## src/rtl/nibble_serial_adder.sv

```systemverilog
// Nibble-serial adder: one 4-bit slice of a+b+cin per cycle,
// with a valid/ready operand port and a held, registered result.
module nibble_serial_adder #(
    parameter int WIDTH = 16
) (
    input  logic             clk,
    input  logic             rst_n,
    input  logic             in_valid,
    output logic             in_ready,
    input  logic [WIDTH-1:0] a,
    input  logic [WIDTH-1:0] b,
    input  logic             cin,
    output logic [WIDTH-1:0] sum,
    output logic             cout,
    output logic             out_valid,
    input  logic             out_ready,
    output logic             busy
);

    localparam int NSTEPS = WIDTH / 4;
    localparam int CW = (NSTEPS > 1) ? $clog2(NSTEPS) : 1;

    localparam logic [1:0] IDLE = 2'd0;
    localparam logic [1:0] RUN  = 2'd1;
    localparam logic [1:0] DONE = 2'd2;

    logic [1:0]       state;
    logic [WIDTH-1:0] a_sh;
    logic [WIDTH-1:0] b_sh;
    logic             carry;
    logic [CW-1:0]    cnt;
    logic [4:0]       step;
    logic             last;

    assign in_ready = (state == IDLE);
    assign busy     = ~in_ready;

    assign step = {1'b0, a_sh[3:0]} + {1'b0, b_sh[3:0]} + {4'b0, carry};
    assign last = (cnt == CW'(NSTEPS - 1));

    always_ff @(posedge clk or negedge rst_n) begin
        if (!rst_n) begin
            state     <= IDLE;
            a_sh      <= '0;
            b_sh      <= '0;
            carry     <= 1'b0;
            cnt       <= '0;
            sum       <= '0;
            cout      <= 1'b0;
            out_valid <= 1'b0;
        end else begin
            case (state)
                IDLE: begin
                    if (in_valid) begin
                        a_sh  <= a;
                        b_sh  <= b;
                        carry <= cin;
                        cnt   <= '0;
                        state <= RUN;
                    end
                end
                RUN: begin
                    // Step k writes result nibble k; operands shift toward bit 0
                    sum[{cnt, 2'b00} +: 4] <= step[3:0];
                    carry <= step[4];
                    a_sh  <= a_sh >> 4;
                    b_sh  <= b_sh >> 4;
                    cnt   <= cnt + CW'(1);
                    if (last) begin
                        state     <= DONE;
                        cout      <= step[4];
                        out_valid <= 1'b1;
                    end
                end
                DONE: begin
                    if (out_ready) begin
                        state     <= IDLE;
                        out_valid <= 1'b0;
                    end
                end
                default: state <= IDLE;
            endcase
        end
    end

endmodule

```

## config.mk

```make
export PLATFORM = asap7
export DESIGN_NAME = nibble_serial_adder
export DESIGN_NICKNAME = d
export VERILOG_FILES = /design/src/rtl/nibble_serial_adder.sv
export SDC_FILE = /design/constraint.sdc
export NUM_CORES = 1
export LEC_CHECK = 0
export BUFFER_PORTS_ARGS = -buffer_cell BUFx2_ASAP7_75t_R
export CORE_UTILIZATION = 35
export CORNER = BC
export DETAILED_ROUTE_END_ITERATION = 16
export GPL_ROUTABILITY_DRIVEN = 0
export SYNTH_ARGS = -nofsm -noshare
export SYNTH_HDL_FRONTEND = slang
export SYNTH_SLANG_ARGS = --single-unit
export TNS_END_PERCENT = 1
```

## constraint.sdc

```tcl
# times in ps, capacitances in fF
create_clock -name clk -period 180 [get_ports clk]
set_input_delay 18 -clock clk [delete_from_list [all_inputs] [get_ports clk]]
set_output_delay 18 -clock clk [all_outputs]
set_load 0.5 [all_outputs]
```

==> results.yml, run 1 <==
finish:
  finalNonFillerCells: 529
  drive_gt1_share_pct: 42.4
  fin_nets: 489
  syn_to_final_growth_pct: 32.7
  final_cell_mix: "110 x BUFx2, 59 x INVx1, 55 x DFFASRHQNx1, 55 x TIEHIx1"
  antenna-diode-count: 0
  layout_commonest_cell: "BUFx2"
power_and_ir_drop:
  combPwrFrac_pct: 56.8
  p_leak_nw: 24.9
  p_per_area_nw_per_um2: 53800
  power.switching_mw: 1.14
  power.total_mw: 2.96
  clkPwrFrac_pct: 9.5
  p_seq_share_pct: 33.7
  power.internal_mw: 1.81
  power.share.switching_pct: 38.7
  ir_drop_v: 0.0173
yosys:
  yosysTopAreaCellShare_pct: 50.4
  synth_area_leaders: "DFFASRHQNx1 50%, AOI21x1 7.3%, OA211x2 7.0%"
  synthXorXnorAreaFrac_pct: 1.16
  synth_compound_area_share_pct: 24.2
  synthAdderAreaFrac_pct: 1.94
  synthSimpleGateAreaFrac_pct: 11.6
  netlist_area_sq_um: 41.4
  yosysTopAreaCell: "DFFASRHQNx1"
  synth-seq-cells: 55
  synth_comb_area_leader: "compound AO/OA/AOI/OAI gates"
  syn-instance-count: 282
  synth-seq-area-share_pct: 50.4
  ys_warn_count: 1
  synth_area_per_cell_sq_um: 0.147
  synth_cell_types: 28
die:
  rows: 39
  fp.dieArea_sq_um: 166
  io_pins: 57
  core_area_sq_um: 114
  die_y_um: 12.9
  start_util_pct: 36.4
  die_x_um: 12.9
setup_path:
  cp-end-kind: "register"
  required_ps: 213
  path_buf_inv: 0
  reg2reg_slack_ps: -21
  arrival_ps: 234
  worst_setup_path_start_kind: "register"
  critPathKind: "register to register"
  critPathMaxStageDelay_ps: 52
  path_delay_family: "adder cells"
  worst-path-stages: 6
  cpMaxStageDelayCell: "DFFASRHQNx1"
  rr_worst_depth: 6
  cp_max_fo: 2
  path_cells: "FAx1 -> FAx1 -> MAJx2 -> MAJx2 -> AO32x1 -> AOI21x1"
sta:
  drv_slew: 0
  maxSlewHeadroom_pct: 74.2
  tightest_slew_ps: 82.4
  hold_viol: 0
  layout_min_cycle_time_ps: 201
  setup_ws_ps: -21.5
  setup_viol_count_final: 9
  rsz0062_at_grt: "true"
  max_freq_mhz: 4960
  finalCritPeriodShare_pct: 112
  skew_ps: 2.27
clocking:
  cts_tree: "built"
  clock_path_buffers: 2
  clk_latency_ps: 44
  cts_buffers: 5
  clk_pin_slew_ps: 22
  root_buffer: "BUFx4"
  clkSinkCount: 55
  cts_htree_levels: 2
routing:
  postRouteAntennaNets: 0
  wl_m2_um: 311
  drt-wirelength-per-cell_um: 1.57
  totalWireLength_um: 832
  vias: 3077
  m4_length_um: 77
  drcViolationCount: 0
  drt_first_iter_violations: 55
  wl_m3_um: 424
  viasPerCell: 5.82
  dr.pass1.iters: 4
placement:
  post-dp-hpwl_um: 578
  portBuffers: 56
  numPlacedInstances: 466
job:
  max-cap-violations: 0
run_status:
  status: "finished with violations"
  violations: "negative setup slack"
global_routing:
  grt_pass1_wl_um: 1370
  grt-ovfl-total: 0
  grt_pass1_vias: 3052
  grt_max_degree: 28
  gr-usage-all-layers_pct: 6.29
worst_hold_path:
  hold_path_class: "input pin to async pin"
-- registers in the layout, indices dropped and copies added (netlist names) --
name	cells
a_sh	16
carry	1
b_sh	16
sum	16
out_valid	1
cout	1
cnt	2
state	2
-- per-stage QoR --
| stage | utilization, % | worst slack (ps) | TNS (ps) | instance area, sq um | hold slack [ps] |
|---|---|---|---|---|---|
| global route | 48.3 | -25.9 | -157 | 55.0 | 7.40 |
| global placement | 43.9 | -18.4 | -68.7 | 49.9 | 24.7 |
| detailed placement | 43.9 | -20.7 | -88.4 | 49.9 | 25.2 |
| finish | 48.3 | -21.5 | -101 | 55.0 | 8.35 |
| floorplan | - | -17.9 | -65.2 | 43.8 | 1.10 |
| CTS | 48.3 | -21.6 | -101 | 55.0 | 7.96 |
-- logic make-up after synthesis --
| kind of cell | after synthesis |
|---|---|
| AO/OA/AOI/OAI | 84 |
| buffers and inverters | 80 |
| other | 1 |
| XOR/XNOR | 3 |
| adder cells (fa/ha/maj) | 5 |
| flip-flops | 55 |
| AND/OR/NAND/NOR | 54 |
-- worst register-to-register path, stage delays in order, from the launching register on --
cell and delay, ps:
DFFASRHQNx1 52, FAx1 33, FAx1 25, MAJx2 26
MAJx2 21, AO32x1 24, AOI21x1 10
-- routing by layer --
metal,global-route usage (%),share of wire (%),vias to the layer above
M7,0,0,-
M6,0,0,0
M5,1.45,2.3,0
M4,2.56,9.3,21
M3,13.3,51,121
M2,13.3,37,1724
M1,-,-,1211
-- path summary, 6_finish.rpt --
check | from | end
max in group asynchronous | rst_n | a_sh[12]
min in group clk | out_ready | out_valid
setup / recovery | a_sh[0] | carry
hold reg to reg | out_valid | out_valid
hold / removal | rst_n | sum[1]
setup reg to reg | a_sh[0] | carry
-- power by group through the flow --
stage | Combinational (mW) | Sequential (mW) | Clock [mW]
CTS | 1.69 | 1.00 | 0.285
finish | 1.68 | 0.998 | 0.280
global route | 1.77 | 1.02 | 0.295
detailed placement | 1.64 | 1.02 | 0
global placement | 1.63 | 1.01 | 0
floorplan | 1.40 | 0.996 | 0
-- Yosys cell counts, drive strengths merged --
library cell / instances
INV: 61
DFFASRHQN: 55
AOI21: 26
OR3: 26
OA211: 25
BUF: 19
NAND2: 19
OA21: 15
AO32: 9
OA31: 4
OR4: 4
AND2: 3
MAJ: 3
OAI21: 3
FA: 2
XOR2: 2
AND3: 1
AO21: 1
AOI211: 1
OR2: 1
TIEHI: 1
XNOR2: 1
-- area by class of cell --
cell class                      instances  area [sq um]
Clock buffer                            7         0.919
Multi-Input combinational cell        146          16.1
Sequential cell                        55          20.8
Timing Repair Buffer                  126          9.62
Clock inverter                          1        0.0729
Fill cell                             601          58.8
Inverter                               61          2.73
Tap cell                               78          2.27
Tie cell                               55          2.41
-- timing repair --
action,CTS,global route
setup buffers,1,0
gates resized for setup,2,0
hold buffers,54,0
pin swaps,5,0
endpoints found under the setup margin,12,16
endpoints found under the hold margin,49,0
No activity file was read; power rests on OpenSTA's default activity.
==> run 2: changes to the inputs <==
--- a/config.mk
+++ b/config.mk
@@ -6,10 +6,11 @@
 export NUM_CORES = 1
 export LEC_CHECK = 0
 export BUFFER_PORTS_ARGS = -buffer_cell BUFx2_ASAP7_75t_R
-export CORE_UTILIZATION = 35
+export CORE_UTILIZATION = 45
 export CORNER = BC
 export DETAILED_ROUTE_END_ITERATION = 16
 export GPL_ROUTABILITY_DRIVEN = 0
+export PLACE_DENSITY = 0.7
 export SYNTH_ARGS = -nofsm -noshare
 export SYNTH_HDL_FRONTEND = slang
 export SYNTH_SLANG_ARGS = --single-unit
==> run 2 against run 1 <==
Compared with the run above:
- the flow still finishes with violations (negative setup slack)
- global-route usage grew 1.5 points
- setup slack lost 2.3 ps
- critical path depth is the same
- flip-flop and latch count is the same
- clock power shrank 16%
- first-iteration DRC count grew 89%
- cell area shrank 0.72%
- final cell count shrank 1.7%
- die area shrank 19%
- combinational power is essentially flat
- clock skew grew 2.0 ps
- critical endpoint unchanged
- largest cell class unchanged
==> results.yml, run 2 (same netlist as run 1, synthesis figures left out) <==
finish:
  drive_gt1_share_pct: 42.4
  fin_nets: 488
  final_cell_mix: "114 x BUFx2, 58 x INVx1, 55 x DFFASRHQNx1, 55 x TIEHIx1"
  layout_commonest_cell: "BUFx2"
  antenna-diode-count: 0
  reg_top3: "a_sh: 16 flops, b_sh: 16 flops, sum: 16 flops"
  syn_to_final_growth_pct: 31.8
  multi_input_area_sq_um: 16.1
  finalNonFillerCells: 520
  regArea_sq_um: 20.8
  nFillCells: 477
  final_cell_area_sq_um: 54.6
sta:
  rsz0062_at_grt: "true"
  setup_viol_count_final: 28
  hold_viol: 0
  skew_ps: 4.32
  drv_slew: 0
  setup_ws_ps: -23.8
  maxSlewHeadroom_pct: 76.3
  layout_min_cycle_time_ps: 204
  max_freq_mhz: 4910
  finalCritPeriodShare_pct: 113
  tightest_slew_ps: 75.8
placement:
  post-dp-hpwl_um: 547
  portBuffers: 56
  placed_area_sq_um: 49.6
  numPlacedInstances: 457
  dp_slack_ps: -21.3
clocking:
  clock_path_buffers: 2
  cts_htree_levels: 2
  clkSinkCount: 55
  clk_latency_ps: 42
  cts_tree: "built"
  clk_pin_slew_ps: 34
  cts_buffers: 5
  root_buffer: "BUFx2"
routing:
  dr.pass1.iters: 3
  drt-wirelength-per-cell_um: 1.57
  vias: 3092
  viasPerCell: 5.95
  totalWireLength_um: 818
  postRouteAntennaNets: 0
  drt_first_iter_violations: 104
  drcViolationCount: 0
global_routing:
  grt_pass1_vias: 3106
  grt_pass1_wl_um: 1390
  grt_max_degree: 35
  grt-ovfl-total: 0
  gr-usage-all-layers_pct: 7.74
job:
  max-cap-violations: 0
die:
  die_y_um: 11.6
  die_x_um: 11.6
  start_util_pct: 45.8
  fp.dieArea_sq_um: 134
  rows: 35
  io_pins: 57
  core_area_sq_um: 90.3
power_and_ir_drop:
  p_per_area_nw_per_um2: 53800
  ir_drop_v: 0.0159
  power.total_mw: 2.94
  p_leak_nw: 24.8
worst_hold_path:
  hold_path_class: "input pin to register"
setup_path:
  critPathMaxStageDelay_ps: 55
  cp-end-kind: "register"
  cp_max_fo: 2
  arrival_ps: 235
  required_ps: 211
  cpMaxStageDelayCell: "DFFASRHQNx1"
  worst_setup_path_start_kind: "register"
  path_cells: "FAx1 -> FAx1 -> MAJx2 -> MAJx2 -> AO32x1 -> AOI21x1"
  critPathKind: "register to register"
run_status:
  violations: "negative setup slack"
  status: "finished with violations"
-- run 2: power breakdown --
part / switching (mW) / total, mW / internal (mW)
Clock: 0.140 / 0.235 / 0.0953
Combinational: 0.810 / 1.71 / 0.895
Sequential: 0.196 / 0.997 / 0.801
-- run 2: per-stage QoR --
stage          setup TNS (ps)  utilization, %  hold slack (ps)
3_5_place_dp            -94.9            54.9             30.9
6_report                 -192            60.4             1.88
5_1_grt                  -401            60.4             1.01
4_1_cts                  -175            60.2           0.0387
2_1_floorplan           -65.2               -             1.10
3_3_place_gp            -67.1            54.9             30.3
-- run 2: worst paths after layout --
kind                       slack, ps       from  depth (start not counted)   endpoint
setup / recovery                 -24    a_sh[0]                          6      carry
hold / removal                     2       b[3]                          4    b_sh[3]
setup reg to reg                 -24    a_sh[0]                          6      carry
hold reg to reg                   39  out_valid                          1  out_valid
max in group asynchronous        142      rst_n                          4   b_sh[14]
min in group asynchronous          4      rst_n                          4     sum[5]
-- run 2: repair_timing --
action | in CTS | in global routing
setup buffers | 2 | 0
hold buffers | 51 | 2
setup endpoints to repair | 27 | 45
pin swaps | 5 | 3
hold endpoints to repair | 53 | 2
gates resized for setup | 4 | 2
-- run 2: final cells by class --
| cell class | count | share of cell area (%) |
|---|---|---|
| clock buffers | 8 | 1.44 |
| inverters | 61 | 5.02 |
| multi-input cells | 146 | 29.5 |
| flip-flops and latches | 55 | 38.2 |
| well taps | 70 | 3.74 |
| tie cells | 55 | 4.41 |
| repair buffers | 125 | 17.7 |
-- run 2: worst max-delay path, delay by kind of cell (launching register included) --
| kind | cells | cell delay [ps] |
|---|---|---|
| DFF | 1 | 55 |
| AOI/OAI and AO/OA | 2 | 34 |
| adders and majority gates | 4 | 105 |
-- run 2: layer usage --
layer | vias up | wire, um | track usage (%) | part of all wire (%)
M7 | - | 0 | 0 | 0
M6 | 0 | 0 | 0 | 0
M5 | 0 | 27 | 1.99 | 3.3
M4 | 32 | 80 | 2.78 | 9.8
M3 | 173 | 424 | 17.0 | 52
M2 | 1678 | 285 | 15.9 | 35
M1 | 1209 | - | - | -
==> run 3: changes to the inputs <==
--- a/config.mk
+++ b/config.mk
@@ -8,6 +8,7 @@
 export BUFFER_PORTS_ARGS = -buffer_cell BUFx2_ASAP7_75t_R
 export CORE_UTILIZATION = 45
 export CORNER = BC
+export CTS_BUF_LIST = BUFx8_ASAP7_75t_R
 export DETAILED_ROUTE_END_ITERATION = 16
 export GPL_ROUTABILITY_DRIVEN = 0
 export PLACE_DENSITY = 0.7
==> run 3 against run 2 <==
Compared with the run above:
- the run still ends with negative setup slack unresolved
- final cell count decreased by 8.3%
- clock skew decreased by 1.7 ps
- flip-flop and latch count unchanged
- largest power group unchanged
==> results.yml, run 3 (same netlist as run 1, synthesis figures left out) <==
setup_path:
  required_ps: 205
  path_cells: "FAx1 -> FAx1 -> MAJx2 -> MAJx2 -> AO32x1 -> AOI21x1"
  worst_setup_path_start_kind: "register"
  critPathMaxStageDelay_ps: 50
  arrival_ps: 227
  cpMaxStageDelayCell: "DFFASRHQNx1"
  cp-end-kind: "register"
  cp_max_fo: 2
  critPathKind: "register to register"
die:
  fp.dieArea_sq_um: 134
  die_y_um: 11.6
  rows: 35
  io_pins: 57
  die_x_um: 11.6
  start_util_pct: 45.8
  core_area_sq_um: 90.3
routing:
  wl_m2_um: 265
  drcViolationCount: 0
  vias: 2870
  drt-wirelength-per-cell_um: 1.61
  dr.pass1.iters: 4
  postRouteAntennaNets: 0
  viasPerCell: 6.02
  drt_first_iter_violations: 96
  m4_length_um: 76
  totalWireLength_um: 770
  wl_m3_um: 403
sta:
  drv_slew: 0
  max_freq_mhz: 4960
  rsz0062_at_grt: "true"
  layout_min_cycle_time_ps: 201
  fin_tns_setup_ps: -133
  tightest_slew_ps: 86.1
  setup_ws_ps: -21.4
  hold_viol: 0
  finalCritPeriodShare_pct: 112
  maxSlewHeadroom_pct: 73.1
  skew_ps: 2.66
  setup_viol_count_final: 11
finish:
  final_util_pct: 57.4
  reg_top3: "a_sh: 16 flops, b_sh: 16 flops, sum: 16 flops"
  layout_commonest_cell: "BUFx2"
  final_cell_mix: "66 x BUFx2, 59 x INVx1, 55 x DFFASRHQNx1, 55 x TIEHIx1"
  drive_gt1_share_pct: 36.1
  antenna-diode-count: 0
  fin_nets: 445
  syn_to_final_growth_pct: 25.2
power_and_ir_drop:
  power.share.switching_pct: 38.2
  p_leak_nw: 23.3
  power.internal_mw: 1.84
  combPwrFrac_pct: 55.6
  p_per_area_nw_per_um2: 57600
  clkPwrFrac_pct: 10.9
  power.switching_mw: 1.14
  ir_drop_v: 0.0158
  p_seq_share_pct: 33.5
job:
  max-cap-violations: 0
placement:
  post-dp-hpwl_um: 547
  portBuffers: 56
clocking:
  clk_pin_slew_ps: 14
  cts_tree: "built"
  clock_path_buffers: 2
  clk_latency_ps: 38
  root_buffer: "BUFx8"
  cts_buffers: 5
  cts_htree_levels: 2
  clkSinkCount: 55
run_status:
  status: "finished with violations"
  violations: "negative setup slack"
global_routing:
  grt-ovfl-total: 0
  gr-usage-all-layers_pct: 7.26
  grt_max_degree: 35
  grt_pass1_vias: 2832
  grt_pass1_wl_um: 1300
worst_hold_path:
  hold_path_class: "input pin to async pin"
run 3: cell count changes in the layout (fill, tap and decap cells not counted), sizes merged:
cell  previous run  this run
INV             61        62
BUF            133        89
run 3: final timing paths:
kind	from	end	slack [ps]	depth (start not counted)
worst max-delay path	a_sh[0]	carry	-21	6
worst min-delay path	rst_n	sum[13]	0.3	2
worst max register to register	a_sh[0]	carry	-21	6
worst min register to register	out_valid	out_valid	38	1
max in group asynchronous	rst_n	b_sh[3]	124	3
min in group clk	b[13]	b_sh[13]	4	3
run 3: repair_timing:
| action | CTS | global route |
|---|---|---|
| hold buffers | 10 | 0 |
| gates resized for setup | 3 | 1 |
| endpoints found under the setup margin | 11 | 38 |
| pin swaps | 5 | 1 |
| endpoints found under the hold margin | 30 | 0 |
| setup buffers | 2 | 0 |
run 3: critical path, delay by kind of cell (launching register included):
family / cells / cell delay (ps)
flops: 1 / 50
fa+ha+maj: 4 / 105
compound gates: 2 / 33
run 3: metrics by stage:
| stage | std cells | total power [mW] | instance area [sq um] | hold WS (ps) | worst slack [ps] |
|---|---|---|---|---|---|
| finish | 477 | 2.98 | 51.8 | 0.295 | -21.4 |
| global route | 477 | 3.10 | 51.8 | 2.11 | -27.3 |
| CTS | 477 | 2.99 | 51.8 | 2.27 | -20.7 |
| detailed placement | 457 | 2.65 | 49.6 | 30.9 | -21.3 |
| global placement | 457 | 2.63 | 49.6 | 30.3 | -18.1 |
| floorplan | 336 | 2.40 | 43.8 | 1.10 | -17.9 |
run 3: power by group through the flow:
stage | logic, mW | clock network, mW | registers [mW]
global route | 1.74 | 0.340 | 1.02
detailed placement | 1.64 | 0 | 1.01
global placement | 1.62 | 0 | 1.01
finish | 1.66 | 0.324 | 1.00
floorplan | 1.40 | 0 | 0.996
CTS | 1.67 | 0.327 | 1.00
run 3: area by class of cell:
| type | count | area [sq um] |
|---|---|---|
| fillers | 487 | 38.5 |
| flip-flops and latches | 55 | 20.8 |
| multi-input cells | 146 | 16.1 |
| repair buffers | 82 | 6.44 |
| inverters | 61 | 2.74 |
| tie cells | 55 | 2.41 |
| well taps | 70 | 2.04 |
| clock buffers | 7 | 1.22 |
| clock inverters | 1 | 0.0437 |
run 3: metal layers:
metal	GRT usage, %	share of wire (%)	vias to the layer above
M4	2.87	9.9	27
M2	14.8	34	1567
M6	0	0	0
M7	0	0	-
M3	15.7	52	153
M1	-	-	1123
M5	1.96	3.1	0
